==> src/rtl/collector_pkg.sv <==
// collector_pkg: shared constants for the LFSR sample collector
package collector_pkg;
    localparam int DATA_W = 8;
    localparam logic [2:0] ST_IDLE     = 3'd0;
    localparam logic [2:0] ST_REQ      = 3'd1;
    localparam logic [2:0] ST_WAIT_LOW = 3'd2;
    localparam logic [2:0] ST_RELEASE  = 3'd3;
    localparam logic [2:0] ST_FINISH   = 3'd4;
endpackage

==> src/rtl/sample_stats_acc.sv <==
// sample_stats_acc: running sum, min, max and odd count over captured samples
module sample_stats_acc
    import collector_pkg::*;
#(
    parameter int CNT_W = 4
) (
    input  logic                    clk,
    input  logic                    rst,
    input  logic                    clr,
    input  logic                    cap,
    input  logic                    force_zero,
    input  logic [DATA_W-1:0]       data,
    output logic [DATA_W+CNT_W-1:0] sum,
    output logic [DATA_W-1:0]       min_val,
    output logic [DATA_W-1:0]       max_val,
    output logic [CNT_W-1:0]        odd_cnt
);
    always_ff @(posedge clk or negedge rst) begin
        if (!rst) begin
            sum     <= '0;
            min_val <= '0;
            max_val <= '0;
            odd_cnt <= '0;
        end else if (clr) begin
            sum     <= '0;
            min_val <= '1;
            max_val <= '0;
            odd_cnt <= '0;
        end else if (force_zero) begin
            min_val <= '0;
            max_val <= '0;
        end else if (cap) begin
            sum     <= sum + (DATA_W+CNT_W)'(data);
            min_val <= data < min_val ? data : min_val;
            max_val <= data > max_val ? data : max_val;
            odd_cnt <= odd_cnt + CNT_W'(data[0]);
        end
    end
endmodule

==> src/rtl/lfsr_sample_collector.sv <==
// lfsr_sample_collector: runs the LFSR request/busy handshake N times and
// accumulates sum/min/max/odd statistics of the returned bytes.
module lfsr_sample_collector
    import collector_pkg::*;
#(
    parameter int CNT_W   = 4,
    parameter int TIMEOUT = 16
) (
    input  logic                    clk,
    input  logic                    rst,
    input  logic                    start,
    input  logic [CNT_W-1:0]        n_samples,
    output logic                    lfsr_req,
    input  logic                    lfsr_busy,
    input  logic [DATA_W-1:0]       lfsr_data,
    output logic                    running,
    output logic                    done,
    output logic                    error,
    output logic [DATA_W+CNT_W-1:0] sum,
    output logic [DATA_W-1:0]       min_val,
    output logic [DATA_W-1:0]       max_val,
    output logic [CNT_W-1:0]        odd_cnt
);
    localparam int TO_W = $clog2(TIMEOUT);
    localparam logic [TO_W-1:0] TO_LAST = TO_W'(TIMEOUT - 1);

    logic [2:0]       state;
    logic [CNT_W-1:0] remaining;
    logic [TO_W-1:0]  wait_cnt;
    logic             no_samples;
    logic             accept, capture, expired;

    assign accept  = state == ST_IDLE && start;
    assign capture = state == ST_WAIT_LOW && !lfsr_busy;
    // the timeout only applies while the awaited busy edge has not arrived
    assign expired = wait_cnt == TO_LAST &&
                     ((state == ST_REQ && !lfsr_busy) || (state == ST_WAIT_LOW && lfsr_busy));

    always_ff @(posedge clk or negedge rst) begin
        if (!rst) begin
            state      <= ST_IDLE;
            remaining  <= '0;
            wait_cnt   <= '0;
            no_samples <= 1'b0;
            lfsr_req   <= 1'b0;
            running    <= 1'b0;
            done       <= 1'b0;
            error      <= 1'b0;
        end else begin
            done <= 1'b0;
            case (state)
                ST_IDLE: if (start) begin
                    remaining  <= n_samples;
                    no_samples <= n_samples == '0;
                    wait_cnt   <= '0;
                    error      <= 1'b0;
                    running    <= 1'b1;
                    lfsr_req   <= n_samples != '0;
                    state      <= n_samples == '0 ? ST_FINISH : ST_REQ;
                end
                ST_REQ, ST_WAIT_LOW: if (expired) begin
                    error    <= 1'b1;
                    lfsr_req <= 1'b0;
                    running  <= 1'b0;
                    wait_cnt <= '0;
                    state    <= ST_IDLE;
                end else if (state == ST_REQ && lfsr_busy) begin
                    wait_cnt <= '0;
                    state    <= ST_WAIT_LOW;
                end else if (capture) begin
                    remaining <= remaining - 1'b1;
                    lfsr_req  <= 1'b0;
                    wait_cnt  <= '0;
                    state     <= ST_RELEASE;
                end else begin
                    wait_cnt <= wait_cnt + 1'b1;
                end
                ST_RELEASE: begin
                    lfsr_req <= remaining != '0;
                    state    <= remaining == '0 ? ST_FINISH : ST_REQ;
                end
                ST_FINISH: begin
                    done    <= 1'b1;
                    running <= 1'b0;
                    state   <= ST_IDLE;
                end
                default: state <= ST_IDLE;
            endcase
        end
    end

    sample_stats_acc #(.CNT_W(CNT_W)) u_stats (
        .clk        (clk),
        .rst        (rst),
        .clr        (accept),
        .cap        (capture),
        .force_zero (state == ST_FINISH && no_samples),
        .data       (lfsr_data),
        .sum        (sum),
        .min_val    (min_val),
        .max_val    (max_val),
        .odd_cnt    (odd_cnt)
    );
endmodule

==> config.mk <==
export PLATFORM = asap7
export DESIGN_NAME = lfsr_sample_collector
export DESIGN_NICKNAME = d
export VERILOG_FILES = /design/src/rtl/collector_pkg.sv /design/src/rtl/sample_stats_acc.sv /design/src/rtl/lfsr_sample_collector.sv
export SDC_FILE = /design/constraint.sdc
export NUM_CORES = 1
export LEC_CHECK = 0
export ABC_AREA = 1
export BUFFER_PORTS_ARGS = -buffer_cell BUFx2_ASAP7_75t_R
export CAP_MARGIN = 10
export CORE_AREA = 3 3 18 18.2
export CORNER = WC
export CTS_CLUSTER_DIAMETER = 50
export DETAILED_ROUTE_END_ITERATION = 8
export DIE_AREA = 0 0 21 21.2
export HOLD_SLACK_MARGIN = 8.0
export PLACE_DENSITY = 0.54
export SLEW_MARGIN = 15
export SYNTH_ARGS = -nofsm -noshare
export SYNTH_HDL_FRONTEND = slang
export SYNTH_SLANG_ARGS = --single-unit
==> constraint.sdc <==
# times in ps, capacitances in fF
create_clock -name clk -period 915 [get_ports clk]
set_clock_uncertainty 5 [all_clocks]
set_input_delay 137.25 -clock clk [delete_from_list [all_inputs] [get_ports clk]]
set_output_delay 137.25 -clock clk [all_outputs]
set_load 1 [all_outputs]
==> reports/qor.log, run 1 <==
[clock_network] post-CTS setup buffer count 0
[grt] via count of the first global-routing pass 3723
[synthesis] mean area per synthesized cell 0.1262 um2
[detailed_routing] remaining design rule violation count 0
[finish] commonest cells after routing, fill and taps aside INVx1_ASAP7_75t_R (77), OAI21x1_ASAP7_75t_R (60), BUFx2_ASAP7_75t_R (52)
[detailed_routing] iteration count of the initial detailed-routing pass 2
[status] result of the run finished, final reports clean
[clock_network] root buf cell BUFx4_ASAP7_75t_R
[detailed_routing] antenna-violating nets left 0
[worst_setup_path] crit-path max cell delay 142 ps
[finish] antenna cell count 0
[synthesis] share of the synthesized area in the top cell type 0.3283
[timing] worst relative slew slack 0.3441
[timing] final worst path period share 0.6490
[finish] number of nets in the finished design 547
[timing] post-route minimum period 593.8 ps
[synthesis] library cells used by synthesis 34
[placed_design] pre-CTS setup slack 326.2 ps
[worst_setup_path] Crit Path Class flip-flop to flip-flop
[detailed_routing] total wirelength of the detailed-routed design 1260 um
[grt] M2 Resource Use GR 0.07367
[clock_network] level count of the clock H-tree 2
[floorplanning] Die Footprint 445.2 um2
[detailed_routing] Via Count 3822
[power] Total Power 315.0 uW
[worst_setup_path] sort of element at the end of the critical path flip-flop
[timing] setup slack after layout 321.2 ps
[grt] first-pass GRT wire length 1991 um
[timing] Slew Limit Fails 0
[timing] timing-limited maximum frequency 1684 MHz
[power] maximum vdd drop 1196 uV
[clock_network] Num CTS Buffers 5
[clock_network] hold buffers post-CTS 0
[floorplanning] starting utilization of the core area 0.2495
[grt] aggregate global routing overflow 0
[worst_setup_path] WP data required 962 ps
[worst_setup_path] slowest stage cell, crit path DFFASRHQNx1_ASAP7_75t_R
[clock_network] clock network latency to the later pin of the worst-skew pair 85 ps
[placed_design] routability congestion estimate from global placement 0.5021
[floorplanning] Die Y-Extent 21.20 um
[synthesis] most used flip-flop cell after synthesis DFFASRHQNx1_ASAP7_75t_R
[floorplanning] site row count 55
[synthesis] total standard cell area after synthesis 55.42 um2
[worst_hold_path] Tightest Hold Check Type input pin to asynchronous set/reset pin
[detailed_routing] Avg WL per Cell 1.966 um
[floorplanning] number of top-level pins 52
[clock_network] clock tree sinks 48
[placed_design] buffers added on ports 51
[finish] most common cell after layout, fill and taps aside INVx1_ASAP7_75t_R
[timing] setup TNS 0 ps
[floorplanning] total core area 222.1 um2
[synthesis] cells taking the most area after synthesis DFFASRHQNx1_ASAP7_75t_R (33%), OAI21x1_ASAP7_75t_R (13%), NOR2x1_ASAP7_75t_R (7.6%)
[worst_setup_path] crit-path cells NAND2x2 -> INVx3 -> NAND2x2 -> NOR2x2 -> AOI21x1 -> OAI21x1 -> OAI21x1
[finish] Non-Filler Instances 641
[clock_network] clock transition at the registers of the reported paths 40 ps
[timing] endpoints failing hold 0
[timing] slew at the pin closest to its max-slew limit 209.9 ps
[grt] most congested layer reported by global routing M2
[clock_network] CTS tree built
[worst_setup_path] critical-path maximum fanout 19
[finish] fraction of final layout cells with drive strength greater than 1 0.2392
[detailed_routing] starting DRC count in detailed routing 44
[synthesis] warnings from Yosys 1
[synthesis] gate count after technology mapping 439
[grt] M4 capacity usage during global routing 0.01350
[grt] largest net degree at the start of global routing 31
[synthesis] fraction of registers with async set or reset after synthesis 1.000
[clock_network] number of gates resized after CTS 0
[flow_run] # Max-Cap Violations 0
[synthesis] top cell type by total area after synthesis DFFASRHQNx1_ASAP7_75t_R
[grt] GRT M3 Usage 0.07279
[worst_setup_path] arrival time worst endpoint 641 ps
[placed_design] detailed-placement wirelength estimate 1043 um
[timing] unrepaired setup endpoints after global routing false
[placed_design] count of placed standard cells including taps 633
[finish] relative area change from synthesis to final layout 15.94%
[synthesis] post-synthesis sequential area ratio 0.3283
[worst_setup_path] kind of start point of the critical path flip-flop
[power] Leakage 0.6025 uW
[detailed_routing] average via count per standard cell 5.963
[power] power per unit of standard cell area 4903 nW/um2
[floorplanning] width of the chip 21 um
[grt] overall routing resource usage 0.03477
[synthesis] flip-flop and latch count after synthesis 48
[clock_network] worst-case clock buffer depth 2
[timing] Finish-stage setup viols 0
[finish] final core occ 0.2893
[synthesized netlist by cell type, types with 2 or more instances]
master and instances:
OAI21x1_ASAP7_75t_R 60, NAND2x2_ASAP7_75t_R 4, OR3x1_ASAP7_75t_R 6, AND3x1_ASAP7_75t_R 5, BUFx2_ASAP7_75t_R 12, NAND3x1_ASAP7_75t_R 17, OA21x2_ASAP7_75t_R 10, NOR2x2_ASAP7_75t_R 2
AND2x2_ASAP7_75t_R 27, XOR2x2_ASAP7_75t_R 9, AO22x1_ASAP7_75t_R 4, BUFx6f_ASAP7_75t_R 3, INVx1_ASAP7_75t_R 77, XNOR2x2_ASAP7_75t_R 7, AO21x1_ASAP7_75t_R 19, OR2x2_ASAP7_75t_R 2
DFFASRHQNx1_ASAP7_75t_R 48, NOR2x1_ASAP7_75t_R 48, AOI21x1_ASAP7_75t_R 21, OAI22x1_ASAP7_75t_R 3, NAND2x1_ASAP7_75t_R 36, INVx3_ASAP7_75t_R 2, NOR3x1_ASAP7_75t_R 6
[final timing paths]
path | startpoint | endpoint | slack (ps) | cells after the start
min | rst | remaining[2]$_DFFE_PN0P_ | 55 | 1
max in group asynchronous | rst | u_stats.max_val[5]$_DFFE_PN0P_ | 671 | 2
min in group clk | u_stats.min_val[3]$_DFFE_PN0P_ | u_stats.min_val[3]$_DFFE_PN0P_ | 78 | 1
max reg2reg | state[1]$_DFFE_PN0P_ | u_stats.max_val[3]$_DFFE_PN0P_ | 321 | 7
max | state[1]$_DFFE_PN0P_ | u_stats.max_val[3]$_DFFE_PN0P_ | 321 | 7
min reg2reg | u_stats.min_val[3]$_DFFE_PN0P_ | u_stats.min_val[3]$_DFFE_PN0P_ | 78 | 1
[registers in the layout, indices dropped and copies added, names as in the netlist, 3 cells and up]
register / flops
u_stats.sum: 12
u_stats.max_val: 8
u_stats.min_val: 8
remaining: 4
u_stats.odd_cnt: 4
wait_cnt: 4
state: 3
[cell type report]
| class | count | area (um2) |
|---|---|---|
| fill | 1070 | 157.9 |
| sequential | 48 | 18.20 |
| inverter | 81 | 3.660 |
| tap | 110 | 3.208 |
| clock buffer | 8 | 1.094 |
| timing repair buffer | 52 | 3.791 |
| tie | 48 | 2.100 |
| multi-input combinational | 294 | 32.21 |
[cells by family (layout without fill, tap and decap cells)]
group / Yosys count / in the layout / share of synthesized area
AND/OR/NAND/NOR: 155 / 155 / 0.2820
flip-flops: 48 / 48 / 0.3283
AO/OA/AOI/OAI: 121 / 121 / 0.2468
other: 1 / 48 / 0.0007893
adder cells (fa/ha/maj): 2 / 2 / 0.006051
XOR/XNOR: 16 / 16 / 0.04630
buffers and inverters: 96 / 141 / 0.08971
[routing by layer]
layer	part of all wire	vias to the layer above	wire [um]
M7	0	-	0
M6	0	0	0
M5	0.027	4	34
M4	0.077	41	97
M3	0.51	117	647
M2	0.38	2136	480
M1	-	1524	-
[stage by stage]
step	area, um2	hold WS (ps)
after floorplan	57.47	73.75
after global placement	63.16	78.28
after CTS	64.25	56.74
after detailed placement	63.16	79.62
after global routing	64.25	55.02
final	64.25	55.44
[critical path: cells and delay by family, from the launching register on]
kind | cells | cell delay (ps)
buffers and inverters | 1 | 21
and+or+nand+nor | 3 | 135
AOI/OAI and AO/OA | 3 | 251
DFF | 1 | 142
[power by group]
part	switching [uW]	internal (uW)
Clock	15.9	17.8
Combinational	111	80.5
Sequential	21.8	67.8
Note: power is estimated with default switching activity, not from simulation.
==> run 2: changes to the inputs <==
--- a/config.mk
+++ b/config.mk
@@ -14,7 +14,7 @@
 export DETAILED_ROUTE_END_ITERATION = 8
 export DIE_AREA = 0 0 21 21.2
 export HOLD_SLACK_MARGIN = 8.0
-export PLACE_DENSITY = 0.54
+export PLACE_DENSITY = 0.55
 export SLEW_MARGIN = 15
 export SYNTH_ARGS = -nofsm -noshare
 export SYNTH_HDL_FRONTEND = slang
==> constraint.sdc (replaced) <==
# times in ps, capacitances in fF
create_clock -name clk -period 530 [get_ports clk]
set_clock_uncertainty 5 [all_clocks]
set_input_delay 79.5 -clock clk [delete_from_list [all_inputs] [get_ports clk]]
set_output_delay 79.5 -clock clk [all_outputs]
set_load 1 [all_outputs]
==> run 2 against run 1 <==
Compared with the run above:
- global-route usage up 0.087 points
- utilization up 0.20 points
- maximum frequency up 19%
- critical path type unchanged
- total power up 72%
- combinational power up 75%
- clock-buffer cell count down 2
==> reports/qor.log, run 2 (synthesis results as in run 1) <==
[status] result of the run finished, final reports clean
[placed_design] routability congestion estimate from global placement 0.5153 [+2.6%]
[finish] area occupied by multi-input gates 32.21 um2 [unchanged]
[timing] post-route minimum period 496.9 ps [-96.90 ps]
[finish] flip-flop count of the largest register after layout 12 [unchanged]
[worst_hold_path] Tightest Hold Check Type input pin to asynchronous set/reset pin
[worst_setup_path] Crit path max-delay family flip-flops
[grt] aggregate global routing overflow 0 [unchanged]
[floorplanning] site row count 55 [unchanged]
[floorplanning] Die Y-Extent 21.20 um [unchanged]
[worst_setup_path] crit-path max cell delay 143 ps [about the same]
[finish] registers with the most flip-flops u_stats.sum: 12 flops, u_stats.max_val: 8 flops, u_stats.min_val: 8 flops
[finish] largest register by flop count u_stats.sum
[clock_network] Num CTS Buffers 5 [unchanged]
[finish] post-route cell area 64.69 um2 [+0.68%]
[worst_setup_path] r2r setup slk 33 ps [-288 ps]
[timing] final worst path period share 0.9376 [+0.2886]
[grt] first-pass GRT wire length 2010 um [+0.95%]
[clock_network] post-CTS setup buffer count 0 [unchanged]
[timing] endpoints failing hold 0 [unchanged]
[worst_setup_path] number of cell instances on the worst register-to-register path 8 [+1]
[power] power per unit of standard cell area 8369 nW/um2 [+71%]
[worst_setup_path] WP data required 582 ps [-381 ps]
[clock_network] clock tree sinks 48 [unchanged]
[flow_run] # Max-Cap Violations 0 [unchanged]
[timing] unrepaired setup endpoints after global routing false
[clock_network] hold buffers post-CTS 0 [unchanged]
[finish] commonest cells after routing, fill and taps aside INVx1_ASAP7_75t_R (77), OAI21x1_ASAP7_75t_R (60), BUFx2_ASAP7_75t_R (57)
[placed_design] count of placed standard cells including taps 641 [+1.3%]
[timing] final hold slack 14.36 ps [-41.08 ps]
[grt] via count of the first global-routing pass 3734 [+0.30%]
[timing] Finish-stage setup viols 0 [unchanged]
[detailed_routing] Avg WL per Cell 1.997 um [+1.6%]
[detailed_routing] total wirelength of the detailed-routed design 1296 um [+2.9%]
[worst_setup_path] crit-path cells NAND2x2 -> INVx3 -> NAND2x2 -> NOR2x2 -> AOI21x1 -> BUFx3 -> OAI21x1 -> OAI21x1
[power] Leakage 0.6094 uW [+1.1%]
[clock_network] clock network latency to the later pin of the worst-skew pair 88 ps [+2 ps]
[worst_setup_path] slowest stage cell, crit path DFFASRHQNx1_ASAP7_75t_R
[floorplanning] starting utilization of the core area 0.2495 [unchanged]
[finish] most common cell after layout, fill and taps aside INVx1_ASAP7_75t_R
[floorplanning] width of the chip 21 um [unchanged]
[detailed_routing] antenna-violating nets left 0 [unchanged]
[worst_setup_path] kind of start point of the critical path flip-flop
[timing] worst relative slew slack 0.3811 [+0.03699]
[worst_setup_path] arrival time worst endpoint 548 ps [-92 ps]
[worst_setup_path] critical-path maximum fanout 19 [unchanged]
[placed_design] post-placement cell area 63.82 um2 [+1.0%]
[worst_setup_path] critical path buffer and inverter count 2 [+1]
[clock_network] clock transition at the registers of the reported paths 43 ps [+3 ps]
[placed_design] detailed-placement wirelength estimate 1074 um [+3.0%]
[placed_design] pre-CTS setup slack 38.12 ps [-288.1 ps]
[finish] antenna cell count 0 [unchanged]
[worst_setup_path] sort of element at the end of the critical path flip-flop
[finish] relative area change from synthesis to final layout 16.73%
[detailed_routing] remaining design rule violation count 0 [unchanged]
[floorplanning] number of top-level pins 52 [unchanged]
[clock_network] number of gates resized after CTS 0 [unchanged]
[floorplanning] Die Footprint 445.2 um2 [unchanged]
[worst_setup_path] count of cell instances traversed by the critical path 8 [+1]
[detailed_routing] Via Count 3976 [+4.0%]
[timing] setup slack after layout 33.06 ps [-288.1 ps]
[timing] timing-limited maximum frequency 2012 MHz [+19%]
[power] maximum vdd drop 1913 uV [+60%]
[clock_network] CTS tree built
[grt] overall routing resource usage 0.03564 [+0.0008699]
[finish] number of filler cells placed in the layout 1088 [+1.7%]
[worst_setup_path] Crit Path Class flip-flop to flip-flop
[detailed_routing] iteration count of the initial detailed-routing pass 4 [+2]
[timing] Slew Limit Fails 0 [unchanged]
[finish] fraction of final layout cells with drive strength greater than 1 0.2505 [+0.01129]
[clock_network] root buf cell BUFx4_ASAP7_75t_R
[finish] number of nets in the finished design 555 [+1.5%]
[finish] Non-Filler Instances 649 [+1.2%]
[detailed_routing] average via count per standard cell 6.126 [+2.7%]
[timing] setup TNS 0 ps [unchanged]
[clock_network] level count of the clock H-tree 2 [unchanged]
[detailed_routing] starting DRC count in detailed routing 65 [+48%]
[grt] largest net degree at the start of global routing 29 [-6.5%]
[finish] area of all sequential standard cells 18.20 um2 [unchanged]
[clock_network] worst-case clock buffer depth 2 [unchanged]
[placed_design] buffers added on ports 51 [unchanged]
[floorplanning] total core area 222.1 um2 [unchanged]
[timing] slew at the pin closest to its max-slew limit 198.0 ps [-11.84 ps]
run 2: changes by cell type in the layout (fill, tap and decap cells not counted), sizes merged:
cell  previous run  this run
BUF             60        66
INV             81        83
run 2: worst paths after layout:
kind                                       from                        endpoint
min reg2reg                 running$_DFFE_PN0P_             running$_DFFE_PN0P_
min                                         rst        remaining[3]$_DFFE_PN0P_
max in group asynchronous                   rst      u_stats.sum[5]$_DFFE_PN0P_
min in group clk                   n_samples[3]        remaining[3]$_DFFE_PN0P_
max reg2reg                state[1]$_DFFE_PN0P_  u_stats.min_val[4]$_DFFE_PN0P_
max                        state[1]$_DFFE_PN0P_  u_stats.min_val[4]$_DFFE_PN0P_
run 2: metal layers:
metal  global-route usage  wire length, um  vias up
M7                      0                0        -
M6                      0                0        0
M5               0.008528               31        0
M4                0.01630              123       40
M3                0.07535              668      160
M2                0.07221              472     2236
M1                      -                -     1540
run 2: layout make-up:
class                   instances  area share
clock inverters                 2    0.002479
multi-input cells             294      0.4979
flip-flops and latches         48      0.2813
tie cells                      48     0.03245
inverters                      81     0.05657
repair buffers                 60     0.06874
well taps                     110     0.04958
clock buffers                   6     0.01104
run 2: stage by stage:
step                power, uW    util
finish                  541.4  0.2912
global placement        493.9  0.2873
detailed placement      497.6  0.2873
global route            570.2  0.2912
CTS                     548.0  0.2912
floorplan               435.9       -
run 2: where the power goes:
group | switching, uW | total [uW] | internal, uW
clock | 29.5 | 50.5 | 21.0
sequential | 37.9 | 155 | 117
combinational | 193 | 336 | 142
==> run 3: changes to the inputs <==
--- a/config.mk
+++ b/config.mk
@@ -8,14 +8,16 @@
 export ABC_AREA = 1
 export BUFFER_PORTS_ARGS = -buffer_cell BUFx2_ASAP7_75t_R
 export CAP_MARGIN = 10
-export CORE_AREA = 3 3 18 18.2
+export CORE_AREA = 3 3 18.2 18.4
 export CORNER = WC
 export CTS_CLUSTER_DIAMETER = 50
 export DETAILED_ROUTE_END_ITERATION = 8
-export DIE_AREA = 0 0 21 21.2
+export DIE_AREA = 0 0 21.2 21.4
 export HOLD_SLACK_MARGIN = 8.0
 export PLACE_DENSITY = 0.55
 export SLEW_MARGIN = 15
 export SYNTH_ARGS = -nofsm -noshare
 export SYNTH_HDL_FRONTEND = slang
+export SYNTH_HIERARCHICAL = 1
+export SYNTH_MINIMUM_KEEP_SIZE = 0
 export SYNTH_SLANG_ARGS = --single-unit
==> run 3 against run 2 <==
Compared with the run above:
- wire length fell by 1.6%
- non-clock buffer count grew 1
- combinational power grew 9.2%
- global-route usage decreased by 0.13 points
- largest power group unchanged
- largest cell class unchanged
- synthesized cell count is the same
- worst hold slack gained 0.38 ps
==> reports/qor.log, run 3 <==
[status] result of the run finished, final reports clean
[worst_setup_path] critical path buffer and inverter count 2 [unchanged]
[grt] aggregate global routing overflow 0 [unchanged]
[worst_setup_path] crit-path max cell delay 127 ps [-15 ps]
[power] power per unit of standard cell area 8673 nW/um2 [+3.6%]
[timing] post-route minimum period 504.0 ps [+7.009 ps]
[synthesis] most frequent cell after synthesis NAND2x1_ASAP7_75t_R
[clock_network] clock network latency to the later pin of the worst-skew pair 89 ps [about the same]
[placed_design] detailed-placement wirelength estimate 1042 um [-3.0%]
[flow_run] # Max-Cap Violations 0 [unchanged]
[worst_setup_path] slowest stage cell, crit path DFFASRHQNx1_ASAP7_75t_R
[clock_network] CTS tree built
[worst_hold_path] Tightest Hold Check Type input pin to flip-flop
[detailed_routing] M3 wire len 628 um [-6.0%]
[synthesis] gate count after technology mapping 439 [unchanged]
[power] P_sw 279.7 uW [+7.2%]
[detailed_routing] iteration count of the initial detailed-routing pass 3 [-1]
[worst_setup_path] critical-path maximum fanout 17 [-2]
[synthesis] cells taking the most area after synthesis DFFASRHQNx1_ASAP7_75t_R (32%), OAI21x1_ASAP7_75t_R (9.4%), NAND2x1_ASAP7_75t_R (8.6%)
[worst_setup_path] kind of start point of the critical path flip-flop
[synthesis] warnings from Yosys 33 [+32]
[finish] commonest cells after routing, fill and taps aside BUFx2_ASAP7_75t_R (59), NAND2x1_ASAP7_75t_R (55), INVx1_ASAP7_75t_R (54)
[synthesis] library cells used by synthesis 40 [+18%]
[power] Switching Share 0.4903 [+0.008596]
[clock_network] worst-case clock buffer depth 2 [unchanged]
[detailed_routing] routed wire length on M4 115 um [-6.5%]
[finish] area of all sequential standard cells 18.20 um2 [unchanged]
[timing] slew at the pin closest to its max-slew limit 237.5 ps [+39.48 ps]
[clock_network] post-CTS setup buffer count 0 [unchanged]
[clock_network] hold buffers post-CTS 0 [unchanged]
[timing] endpoints failing hold 0 [unchanged]
[grt] largest net degree at the start of global routing 49 [+69%]
[clock_network] root buf cell BUFx4_ASAP7_75t_R
[synthesis] fraction of registers with async set or reset after synthesis 1.000 [unchanged]
[detailed_routing] starting DRC count in detailed routing 58 [-11%]
[placed_design] pre-CTS setup slack 29.72 ps [-8.401 ps]
[power] Leakage 0.6463 uW [+6.0%]
[finish] fraction of final layout cells with drive strength greater than 1 0.3235 [+0.07301]
[synthesis] mean area per synthesized cell 0.1295 um2 [+2.6%]
[synthesis] most used flip-flop cell after synthesis DFFASRHQNx1_ASAP7_75t_R
[power] P_int 290.1 uW [+3.6%]
[worst_setup_path] arrival time worst endpoint 559 ps [+11 ps]
[clock_network] Num CTS Buffers 5 [unchanged]
[floorplanning] starting utilization of the core area 0.2477 [-0.001781]
[timing] final hold slack 14.73 ps [+0.3750 ps]
[finish] post-route cell area 65.77 um2 [+1.7%]
[power] maximum vdd drop 1807 uV [-5.5%]
[detailed_routing] antenna-violating nets left 0 [unchanged]
[timing] timing-limited maximum frequency 1984 MHz [-1.4%]
[synthesis] top cell type by total area after synthesis DFFASRHQNx1_ASAP7_75t_R
[clock_network] number of gates resized after CTS 0 [unchanged]
[floorplanning] number of top-level pins 52 [unchanged]
[detailed_routing] Avg WL per Cell 1.953 um [-2.2%]
[power] sequential group share of total power 0.267 [-0.019]
[detailed_routing] Via Count 3863 [-2.8%]
[power] fraction of power consumed by the clock network 0.089 [-0.004]
[finish] antenna cell count 0 [unchanged]
[floorplanning] site row count 56 [+1.8%]
[finish] largest register by flop count u_stats/sum
[finish] number of filler cells placed in the layout 1057 [-2.8%]
[worst_setup_path] WP data required 585 ps [+4 ps]
[timing] worst relative slew slack 0.2577 [-0.1234]
[timing] setup slack after layout 26.05 ps [-7.009 ps]
[worst_setup_path] crit-path cells NAND2x2 -> NOR2x2 -> NAND2x2 -> INVx3 -> NOR2x1 -> BUFx3 -> AND2x2 -> NOR2x1 -> OAI21x1
[timing] unrepaired setup endpoints after global routing false
[grt] overall routing resource usage 0.03432 [-0.001321]
[placed_design] buffers added on ports 51 [unchanged]
[worst_setup_path] sort of element at the end of the critical path flip-flop
[placed_design] post-placement cell area 64.91 um2 [+1.7%]
[floorplanning] width of the chip 21.20 um [+0.95%]
[finish] area occupied by multi-input gates 32.73 um2 [+1.6%]
[detailed_routing] total wirelength of the detailed-routed design 1275 um [-1.6%]
[finish] most common cell after layout, fill and taps aside BUFx2_ASAP7_75t_R
[clock_network] clock transition at the registers of the reported paths 43 ps [about the same]
[detailed_routing] remaining design rule violation count 0 [unchanged]
[power] combinational power share 0.644 [+0.024]
[floorplanning] total core area 229.4 um2 [+3.3%]
[timing] Slew Limit Fails 0 [unchanged]
[grt] via count of the first global-routing pass 3636 [-2.6%]
[synthesis] post-synthesis sequential area ratio 0.3202 [-0.008170]
[detailed_routing] wire length on M2 500 um [+5.9%]
[synthesis] share of the synthesized area in the top cell type 0.3202 [-0.008170]
[finish] number of nets in the finished design 557 [+0.36%]
[clock_network] clock tree sinks 48 [unchanged]
[worst_setup_path] Crit path max-delay family simple AND/OR/NAND/NOR gates
[floorplanning] Die Y-Extent 21.40 um [+0.94%]
[synthesis] top cells by instance count after synthesis NAND2x1_ASAP7_75t_R (56), INVx1_ASAP7_75t_R (54), DFFASRHQNx1_ASAP7_75t_R (48), OAI21x1_ASAP7_75t_R (46), NOR2x1_ASAP7_75t_R (36)
[synthesis] total standard cell area after synthesis 56.83 um2 [+2.6%]
[finish] relative area change from synthesis to final layout 15.73%
[finish] registers with the most flip-flops u_stats/sum: 12 flops, u_stats/max_val: 8 flops, u_stats/min_val: 8 flops
[grt] first-pass GRT wire length 1977 um [-1.6%]
[detailed_routing] average via count per standard cell 5.916 [-3.4%]
[placed_design] routability congestion estimate from global placement 0.5205 [+1.0%]
[timing] final worst path period share 0.9509 [+0.01322]
[floorplanning] Die Footprint 453.7 um2 [+1.9%]
[synthesis] flip-flop and latch count after synthesis 48 [unchanged]
[worst_setup_path] Crit Path Class flip-flop to flip-flop
[finish] flip-flop count of the largest register after layout 12 [unchanged]
[timing] setup TNS 0 ps [unchanged]
[timing] Finish-stage setup viols 0 [unchanged]
[clock_network] level count of the clock H-tree 2 [unchanged]
## run 3: worst min-delay path: stages
cell and delay (ps):
BUFx2_ASAP7_75t_R 25, NOR2x1_ASAP7_75t_R 18, OAI21x1_ASAP7_75t_R 13
## run 3: power groups by stage
stage / clock network, uW / registers [uW] / logic [uW]
after floorplan: 0 / 151 / 314
after global placement: 0 / 155 / 371
after detailed placement: 0 / 155 / 373
after CTS: 51.8 / 153 / 374
after global routing: 54.2 / 155 / 392
final: 50.8 / 152 / 367
## run 3: final timing paths
| check | from | endpoint | slack (ps) | cells after the start |
|---|---|---|---|---|
| max in group asynchronous | rst | u_stats/sum[5]$_DFFE_PN0P_ | 416 | 2 |
| worst min-delay path | n_samples[0] | remaining[0]$_DFFE_PN0P_ | 15 | 3 |
| worst min register to register | remaining[3]$_DFFE_PN0P_ | remaining[3]$_DFFE_PN0P_ | 78 | 1 |
| worst max-delay path | state[0]$_DFFE_PN0P_ | u_stats/min_val[4]$_DFFE_PN0P_ | 26 | 9 |
| worst max register to register | state[0]$_DFFE_PN0P_ | u_stats/min_val[4]$_DFFE_PN0P_ | 26 | 9 |
| min in group asynchronous | rst | remaining[1]$_DFFE_PN0P_ | 44 | 2 |
## run 3: cells by family (layout without fill, tap and decap cells)
kind of cell	Yosys count	in the layout	share of synthesized area
compound gates	101	101	0.2032
simple gates	172	172	0.3158
other cells	2	48	0.001539
flops	48	48	0.3202
xor+xnor	13	13	0.03746
fa+ha+maj	7	7	0.01744
buf+inv	96	152	0.1044
## run 3: layer usage
metal,share of wire,GRT usage
M3,0.49,0.06919
M7,0,0
M2,0.39,0.07390
M5,0.024,0.007931
M4,0.090,0.01520
M6,0,0
## run 3: final cells by class
cell class	count	area share
repair buffers	61	0.06806
clock buffers	6	0.01042
inverters	83	0.06296
flip-flops and latches	48	0.2767
tie cells	48	0.03192
multi-input cells	293	0.4977
clock inverters	2	0.002660
well taps	112	0.04966
## run 3: metrics by stage
step | util | cells | power, uW
after floorplan | - | 485 | 464.6
after global placement | 0.2829 | 645 | 525.1
after detailed placement | 0.2829 | 645 | 527.9
after CTS | 0.2867 | 653 | 579.0
after global routing | 0.2867 | 653 | 601.3
final | 0.2867 | 653 | 570.4
